==> src/rtl/cfg_bank_writer.sv <==
// cfg_bank_writer: single initiator for the eight-entry config_reg bank.
// Takes host write commands over valid/ready, optionally reads each write back
// to confirm it, and can restore all eight registers to their defaults with
// read-back confirmation. Mismatches are counted and the last bad address kept.
module cfg_bank_writer #(
  parameter logic [15:0] DEF_ADC0  = 16'hFFFF,
  parameter logic [15:0] DEF_ADC1  = 16'h0000,
  parameter logic [15:0] DEF_TEMP0 = 16'h0000,
  parameter logic [15:0] DEF_TEMP1 = 16'h0000,
  parameter logic [15:0] DEF_ATEST = 16'hABCD,
  parameter logic [15:0] DEF_DTEST = 16'h0000,
  parameter logic [15:0] DEF_GAIN  = 16'h0000,
  parameter logic [15:0] DEF_DCFG  = 16'h0001
) (
  input  logic        clk,
  input  logic        reset,
  input  logic        cmd_valid,
  output logic        cmd_ready,
  input  logic [2:0]  cmd_addr,
  input  logic [15:0] cmd_data,
  input  logic        cmd_verify,
  input  logic        init_start,
  output logic        bank_write,
  output logic [2:0]  bank_addr,
  output logic [15:0] bank_data_in,
  input  logic [15:0] bank_data_out,
  output logic        busy,
  output logic        resp_valid,
  output logic        resp_err,
  output logic        init_done,
  output logic [7:0]  err_count,
  output logic [2:0]  err_addr
);

  typedef enum logic [2:0] {
    ST_IDLE    = 3'd0,
    ST_WRITE   = 3'd1,
    ST_VERIFY  = 3'd2,
    ST_INIT_WR = 3'd3,
    ST_INIT_VF = 3'd4
  } state_t;

  state_t      r_state;
  state_t      w_state_next;

  // Latched target of the current write. These registers drive the bank
  // address/data directly, so in IDLE the bank sees the last driven values.
  logic [2:0]  r_addr;
  logic [15:0] r_data;
  logic        r_verify;
  logic [2:0]  r_idx;

  logic        r_resp_valid;
  logic        r_resp_err;
  logic        r_init_done;
  logic [7:0]  r_err_count;
  logic [2:0]  r_err_addr;

  logic        w_idle;
  logic        w_cmd_ready;
  logic        w_accept;
  logic        w_init_go;
  logic        w_check;
  logic        w_mismatch;
  logic        w_last;
  logic [2:0]  w_idx_inc;
  logic        w_bank_write;
  logic        w_busy;

  // Default value of each bank register, indexed by address.
  function automatic logic [15:0] def_value(input logic [2:0] idx);
    logic [15:0] v;
    case (idx)
      3'd0:    v = DEF_ADC0;
      3'd1:    v = DEF_ADC1;
      3'd2:    v = DEF_TEMP0;
      3'd3:    v = DEF_TEMP1;
      3'd4:    v = DEF_ATEST;
      3'd5:    v = DEF_DTEST;
      3'd6:    v = DEF_GAIN;
      default: v = DEF_DCFG;
    endcase
    return v;
  endfunction

  assign w_idle      = (r_state == ST_IDLE);
  // Held low while reset is asserted so the host never sees a ready
  // that the held-in-reset state machine could not honour.
  assign w_cmd_ready = reset && w_idle && !init_start;
  assign w_accept    = cmd_valid && w_cmd_ready;
  // A restore request wins over a simultaneous host command.
  assign w_init_go   = w_idle && init_start;
  assign w_check     = (r_state == ST_VERIFY) || (r_state == ST_INIT_VF);
  // Both VERIFY and INIT_VF compare against the value just written, which
  // is still sitting in r_data.
  assign w_mismatch  = (bank_data_out != r_data);
  assign w_last      = (r_idx == 3'd7);
  assign w_idx_inc   = r_idx + 3'd1;

  // State register.
  always_ff @(posedge clk or negedge reset) begin
    if (!reset) begin
      r_state <= ST_IDLE;
    end else begin
      r_state <= w_state_next;
    end
  end

  // Next-state decode.
  always_comb begin
    w_state_next = r_state;
    case (r_state)
      ST_IDLE: begin
        if (init_start) begin
          w_state_next = ST_INIT_WR;
        end else if (w_accept) begin
          w_state_next = ST_WRITE;
        end
      end
      ST_WRITE:   w_state_next = r_verify ? ST_VERIFY : ST_IDLE;
      ST_VERIFY:  w_state_next = ST_IDLE;
      ST_INIT_WR: w_state_next = ST_INIT_VF;
      ST_INIT_VF: w_state_next = w_last ? ST_IDLE : ST_INIT_WR;
      default:    w_state_next = ST_IDLE;
    endcase
  end

  // State-decoded outputs; derived from the state register so reset clears
  // them at once.
  always_comb begin
    w_bank_write = 1'b0;
    w_busy       = 1'b1;
    case (r_state)
      ST_IDLE:    w_busy       = 1'b0;
      ST_WRITE:   w_bank_write = 1'b1;
      ST_INIT_WR: w_bank_write = 1'b1;
      default:    w_bank_write = 1'b0;
    endcase
  end

  // Latch the command or step the restore index and its default value.
  always_ff @(posedge clk or negedge reset) begin
    if (!reset) begin
      r_addr   <= 3'd0;
      r_data   <= 16'h0000;
      r_verify <= 1'b0;
      r_idx    <= 3'd0;
    end else if (w_init_go) begin
      r_idx    <= 3'd0;
      r_addr   <= 3'd0;
      r_data   <= def_value(3'd0);
    end else if (w_accept) begin
      r_addr   <= cmd_addr;
      r_data   <= cmd_data;
      r_verify <= cmd_verify;
    end else if (r_state == ST_INIT_VF) begin
      if (w_last) begin
        r_idx <= 3'd0;
      end else begin
        r_idx  <= w_idx_inc;
        r_addr <= w_idx_inc;
        r_data <= def_value(w_idx_inc);
      end
    end
  end

  // One-cycle completion pulses; the restore sequence never answers the host.
  always_ff @(posedge clk or negedge reset) begin
    if (!reset) begin
      r_resp_valid <= 1'b0;
      r_resp_err   <= 1'b0;
      r_init_done  <= 1'b0;
    end else begin
      r_resp_valid <= ((r_state == ST_WRITE) && !r_verify) || (r_state == ST_VERIFY);
      r_resp_err   <= (r_state == ST_VERIFY) && w_mismatch;
      r_init_done  <= (r_state == ST_INIT_VF) && w_last;
    end
  end

  // Mismatch bookkeeping shared by host verifies and the restore sequence.
  always_ff @(posedge clk or negedge reset) begin
    if (!reset) begin
      r_err_count <= 8'd0;
      r_err_addr  <= 3'd0;
    end else if (w_check && w_mismatch) begin
      if (r_err_count != 8'hFF) begin
        r_err_count <= r_err_count + 8'd1;
      end
      r_err_addr <= r_addr;
    end
  end

  assign cmd_ready    = w_cmd_ready;
  assign bank_write   = w_bank_write;
  assign busy         = w_busy;
  assign bank_addr    = r_addr;
  assign bank_data_in = r_data;
  assign resp_valid   = r_resp_valid;
  assign resp_err     = r_resp_err;
  assign init_done    = r_init_done;
  assign err_count    = r_err_count;
  assign err_addr     = r_err_addr;

endmodule
==> config.mk <==
export PLATFORM = asap7
export DESIGN_NAME = cfg_bank_writer
export DESIGN_NICKNAME = d
export VERILOG_FILES = /design/src/rtl/cfg_bank_writer.sv
export SDC_FILE = /design/constraint.sdc
export NUM_CORES = 1
export LEC_CHECK = 0
export BUFFER_PORTS_ARGS = -buffer_cell BUFx4_ASAP7_75t_R
export CORE_MARGIN = 1
export CORE_UTILIZATION = 40
export CORNER = BC
export CTS_CLUSTER_DIAMETER = 5
export CTS_CLUSTER_SIZE = 12
export DETAILED_ROUTE_END_ITERATION = 8
export PLACE_DENSITY = 0.72
export SLEW_MARGIN = 30
export SYNTH_ARGS = -nofsm -noshare
export SYNTH_HDL_FRONTEND = slang
export SYNTH_SLANG_ARGS = --single-unit
export TNS_END_PERCENT = 5
==> constraint.sdc <==
# times in ps, capacitances in fF
create_clock -name clk -period 209 [get_ports clk]
set_input_delay 20.9 -clock clk [delete_from_list [all_inputs] [get_ports clk]]
set_output_delay 20.9 -clock clk [all_outputs]
set_load 5 [all_outputs]
Yosys cells after proc, flatten, opt, wreduce, memory -nomap -nowiden:

Index checks and enable logic that the tools add are counted.

* memory bits (writable): 0
* bits in read-only memories: 0
* logic and storage cells: 71
* bits in latches: 0
* bits in registers: 40
* memories kept: 0

* magnitude comparators: 0
* divide/modulo/power cells: 0
* $mul: 0
* equal/unequal tests: 16
* reduce and logical (&&, ||, !) cells: 22
* shift-type cells: 0
* add/sub/neg operators: 2
* bitwise operators: 1
* mux-type cells: 20

Operators with widths (count)
* 2-to-1 mux 16 bit: 4
* case mux 16 bit (3 select lines): 1
* 2-to-1 mux 3 bit: 10
* inequality test 16 bit: 1
* == test 3 bit (second input constant): 5
* == test 3 x 2 -> 1 bit (second input constant): 4
* case mux 3 bit (4 select lines): 1
* adder 8 x 1 -> 8 bit (second input constant): 1
* logical AND 1 bit: 8
* inequality test 8 bit (second input constant): 1
* AND reduction 2 bit: 4
* == test 3 x 1 -> 1 bit (second input constant): 2
* zero test 3 bit: 2
* OR reduction 5 bit: 1
* 2-to-1 mux 2 bit: 2
* adder 3 x 1 -> 3 bit (second input constant): 1
* inequality test 3 x 2 -> 1 bit (second input constant): 1
* inequality test 3 bit (second input constant): 1
* nonzero test 3 bit: 1
* zero test 1 bit: 2
* logical OR 1 bit: 2
* 2-to-1 mux 1 bit: 2
* inequality test 2 x 1 -> 1 bit (second input constant): 1
* nonzero test 2 bit: 1
* 2 further kinds: 2

Logic depth before layout (Yosys ltp):

* depth after elaboration: 8
* mapped depth: 7

Worst setup path after synthesis:

Ideal clock, no wire load.

* path type: reg2reg
* start point: register r_data[14] (netlist: bank_data_in[14])
* end point: register r_err_count[6] (netlist: err_count[6])
* path buffers: 1
* library setup time: 14.7 ps
* period minus slack after synthesis: 204.5 ps
* cell stages (with the launch flop): 8
* required time: 194.3 ps
* arrival time: 189.8 ps
* path slack: 4.5 ps
* path through: DFFASRHQNx1 XNOR2x1 OR4x1 OR5x1 OAI21x1 BUFx6f OR4x1 OA21x2

* longest elaborated chain between the ends: 3

RTL lines
* start, declared: RTL line 49 `logic [15:0] r_data;`
* start signal, assigned: RTL line 151 `r_data <= def_value(3'd0);`
* start signal, assigned: RTL line 154 `r_data <= cmd_data;`
* start signal, assigned: RTL line 162 `r_data <= def_value(w_idx_inc);`
* inequality test 16 bit: RTL line 96 `assign w_mismatch = (bank_data_out != r_data);`
* logical AND 1 bit: RTL line 185 `end else if (w_check && w_mismatch) begin`
* AND reduction 2 bit (no line)
* end signal, assigned: RTL line 187 `r_err_count <= r_err_count + 8'd1;`
* end, declared: RTL line 56 `logic [7:0] r_err_count;`

Every way passes these cells.
A chain may end at the register's enable or synchronous reset.

Worst setup path after layout:

* start point: register r_data[12] (netlist: bank_data_in[12])
* end point: register r_err_count[5] (netlist: err_count[5])

The elaborated chain is that of the path after synthesis.

==> flow_summary.yaml <==
drt:
  vias_per_cell: 5.758
  antenna_left: 0
  highest_layer: "M5"
  drt-pass1-iter-count: 6
  wl_per_cell_um: 1.661
  wl_m3_um: 350
  drcViolationCount: 0
  drtIter0Drc: 67
  route.vias.total: 2430
  m2Wirelength_um: 233
  wl_m4_um: 61
  wl_um: 701
global_routing:
  first_global_vias: 2363
  track_usage: 0.07381
  gr-total-overflow: 0
  grt_max_degree: 41
  grt_pass1_wl_um: 1124
worst_setup_path:
  r2r-end: "err_count[5]$_DFFE_PN0P_"
  critPathCaptureType: "flip-flop"
  worstSetupPathType: "reg2reg"
  r2r_cells: 6
  cp_data_required_time_ps: 236
  cp_data_arrival_time_ps: 240
  cp_slowest_cell: "DFFASRHQNx1"
  max_stage_delay_ps: 50
  crit_path_start_kind: "flip-flop"
  worstPathCellList: "XNOR2x1 -> OR4x1 -> OR5x1 -> OAI21x1 -> OR5x1 -> XNOR2x2"
  crit_top_cell: "OR5x1"
  timing.rr.start: "bank_data_in[12]$_DFFE_PN0P_"
  critPathMaxFanout: 5
  reg2reg_slack_ps: -4
floorplanning:
  coreArea_um2: 76.52
  rows: 32
  die_h_um: 10.92
  start_util: 0.4158
  pin_count: 76
  die_area_um2: 119.2
  fp.dieW_um: 10.92
clock_tree:
  cts_root_buf: "BUFx2"
  clk_latency_ps: 40
  clkTransAtPathRegs_ps: 27
  cts_buffer_depth: 2
  h-tree-depth: 2
  cts_buffers: 5
  cts_setup_buffers: 0
  cts_sinks: 40
  cts_tree: "done"
final_layout:
  drive_above_1_share: 0.4274
  syn2layout_area_growth_pct: 43.44
  stdcell_count: 422
  n_antenna_cell: 0
  layout.nets: 397
yosys:
  ys_top_cells_by_area: "DFFASRHQNx1, XNOR2x2, INVx1"
  yosysTopAreaCell: "DFFASRHQNx1"
  synth_area_um2: 31.81
  yosysSeqAreaShare: 0.4766
  netlist.area_leader.share: 0.4766
  synth_cell_types: 29
  synth_area_per_cell_um2: 0.1494
  syn_inst: 213
  synthFlopType: "DFFASRHQNx1"
  ys_warn_count: 1
  ys_seq_elements: 40
  async_reset_ff_frac: 1.000
sta:
  layout_setup_ws_ps: -4.308
  rsz0062_at_grt: "true"
  drv_slew: 0
  worst_pin_slew_ps: 88.73
  clock-skew-final_ps: 3.982
  fin_crit_sh: 1.021
  max_slew_margin: 0.7227
  fmax_mhz: 4688
  setup_violations: 7
  final-hold-violation-count: 0
  fin_crit_ps: 213.3
  hold_ws_ps: 7.715
  setup_tns_ps: -18.72
power_and_ir_drop:
  power.density_mw_per_mm2: 42200
  ir_drop_mv: 8.260
  leakagePower_nw: 23.92
  total_power_mw: 1.926
worst_hold_path:
  min-delay-path-class: "in2reg"
  hp-start: "cmd_data[5]"
  hold_depth: 4
  hold_end: "bank_data_in[5]$_DFFE_PN0P_"
placement:
  port_buffers: 75
  dp_slack_ps: -4.137
  placed_cells: 402
  post-dp-hpwl_um: 550.5
  place_congestion: 0.5435
run_status:
  outcome: "finished with violations"
  violations: "negative setup slack"
job:
  maxCapViolations: 0
[power breakdown]
group / internal [mW] / total [mW] / switching, mW
clock: 0.0659 / 0.158 / 0.0919
combinational: 0.621 / 1.20 / 0.584
sequential: 0.461 / 0.563 / 0.102
total: 1.15 / 1.93 / 0.778
[logic make-up after synthesis]
group | Yosys count | share of synthesized area
XOR/XNOR | 24 | 0.1247
AND/OR/NAND/NOR | 44 | 0.1384
buffers and inverters | 59 | 0.09349
flip-flops | 40 | 0.4766
other | 1 | 0.001375
AO/OA/AOI/OAI | 45 | 0.1654
[flip-flops by register name, summed over array words and instances, names as in the netlist]
register	count
bank_addr	3
r_state	3
init_done	1
err_count	8
resp_valid	1
bank_data_in	16
err_addr	3
r_verify	1
r_idx	3
resp_err	1
[metal layers]
| layer | global-route usage | vias up |
|---|---|---|
| M7 | 0 | - |
| M6 | 0 | 0 |
| M5 | 0.03785 | 0 |
| M4 | 0.02207 | 61 |
| M3 | 0.1536 | 162 |
| M2 | 0.1477 | 1282 |
| M1 | - | 925 |
[metrics by stage]
| step | area (um^2) | util |
|---|---|---|
| 2_1_floorplan | 33.52 | - |
| 3_3_place_gp | 44.02 | 0.5753 |
| 3_5_place_dp | 44.02 | 0.5753 |
| 4_1_cts | 45.40 | 0.5934 |
| 5_1_grt | 45.64 | 0.5964 |
| 6_report | 45.64 | 0.5964 |
[layout make-up]
cell class,instances,area (um^2)
repair buffers,105,10.18
flip-flops and latches,40,15.16
multi-input cells,114,13.76
inverters,51,2.231
well taps,64,1.866
clock buffers,8,0.6853
tie cells,40,1.750
fillers,393,30.88
[synthesized netlist by cell type, types with 2 or more instances]
| master | count |
|---|---|
| AND3x1 | 4 |
| BUFx2 | 5 |
| AO21x1 | 12 |
| NOR2x1 | 6 |
| AND3x4 | 2 |
| AND2x2 | 8 |
| XNOR2x1 | 8 |
| AO221x1 | 11 |
| OR4x1 | 5 |
| OAI21x1 | 3 |
| OR5x1 | 3 |
| INVx1 | 51 |
| AO32x1 | 2 |
| DFFASRHQNx1 | 40 |
| AOI22x1 | 6 |
| XNOR2x2 | 15 |
| BUFx6f | 2 |
| OA21x2 | 9 |
| NAND2x1 | 7 |
| OR3x1 | 5 |
[worst max path at each step]
| stage | start | endpoint |
|---|---|---|
| after floorplan | bank_data_in[14]$_DFFE_PN0P_ | err_count[6]$_DFFE_PN0P_ |
| after global placement | bank_data_in[14]$_DFFE_PN0P_ | err_count[5]$_DFFE_PN0P_ |
| after detailed placement | bank_data_in[14]$_DFFE_PN0P_ | err_count[5]$_DFFE_PN0P_ |
| after CTS | bank_data_in[12]$_DFFE_PN0P_ | err_count[5]$_DFFE_PN0P_ |
| after global routing | bank_data_in[15]$_DFFE_PN0P_ | err_count[5]$_DFFE_PN0P_ |
| final | bank_data_in[12]$_DFFE_PN0P_ | err_count[5]$_DFFE_PN0P_ |
[what timing repair did]
item | 4_1_cts | 5_1_grt
endpoints found under the setup margin | 9 | 23
gates resized for setup | 0 | 1
hold endpoints to repair | 8 | 3
pin swaps | 1 | 4
gates cloned | 1 | 0
hold buffers | 8 | 3
[placed cells by master (no fill, tap or decap), types with 7 or more instances in the layout]
cell type     n
NAND2x1       7
AO221x1      11
AO21x1       11
BUFx4        75
BUFx2        18
XNOR2x2      15
TIEHIx1      40
INVx1        51
DFFASRHQNx1  40
OA21x2        9
XNOR2x1       8
BUFx3        18
AND2x2        8
[worst max-delay path: cells and delay by family, from the launching register on]
family           cells  cell delay (ps)
XOR/XNOR             2               39
AO/OA/AOI/OAI        1               21
flip-flops           1               50
AND/OR/NAND/NOR      3               89
Note: power is estimated with default switching activity, not from simulation.
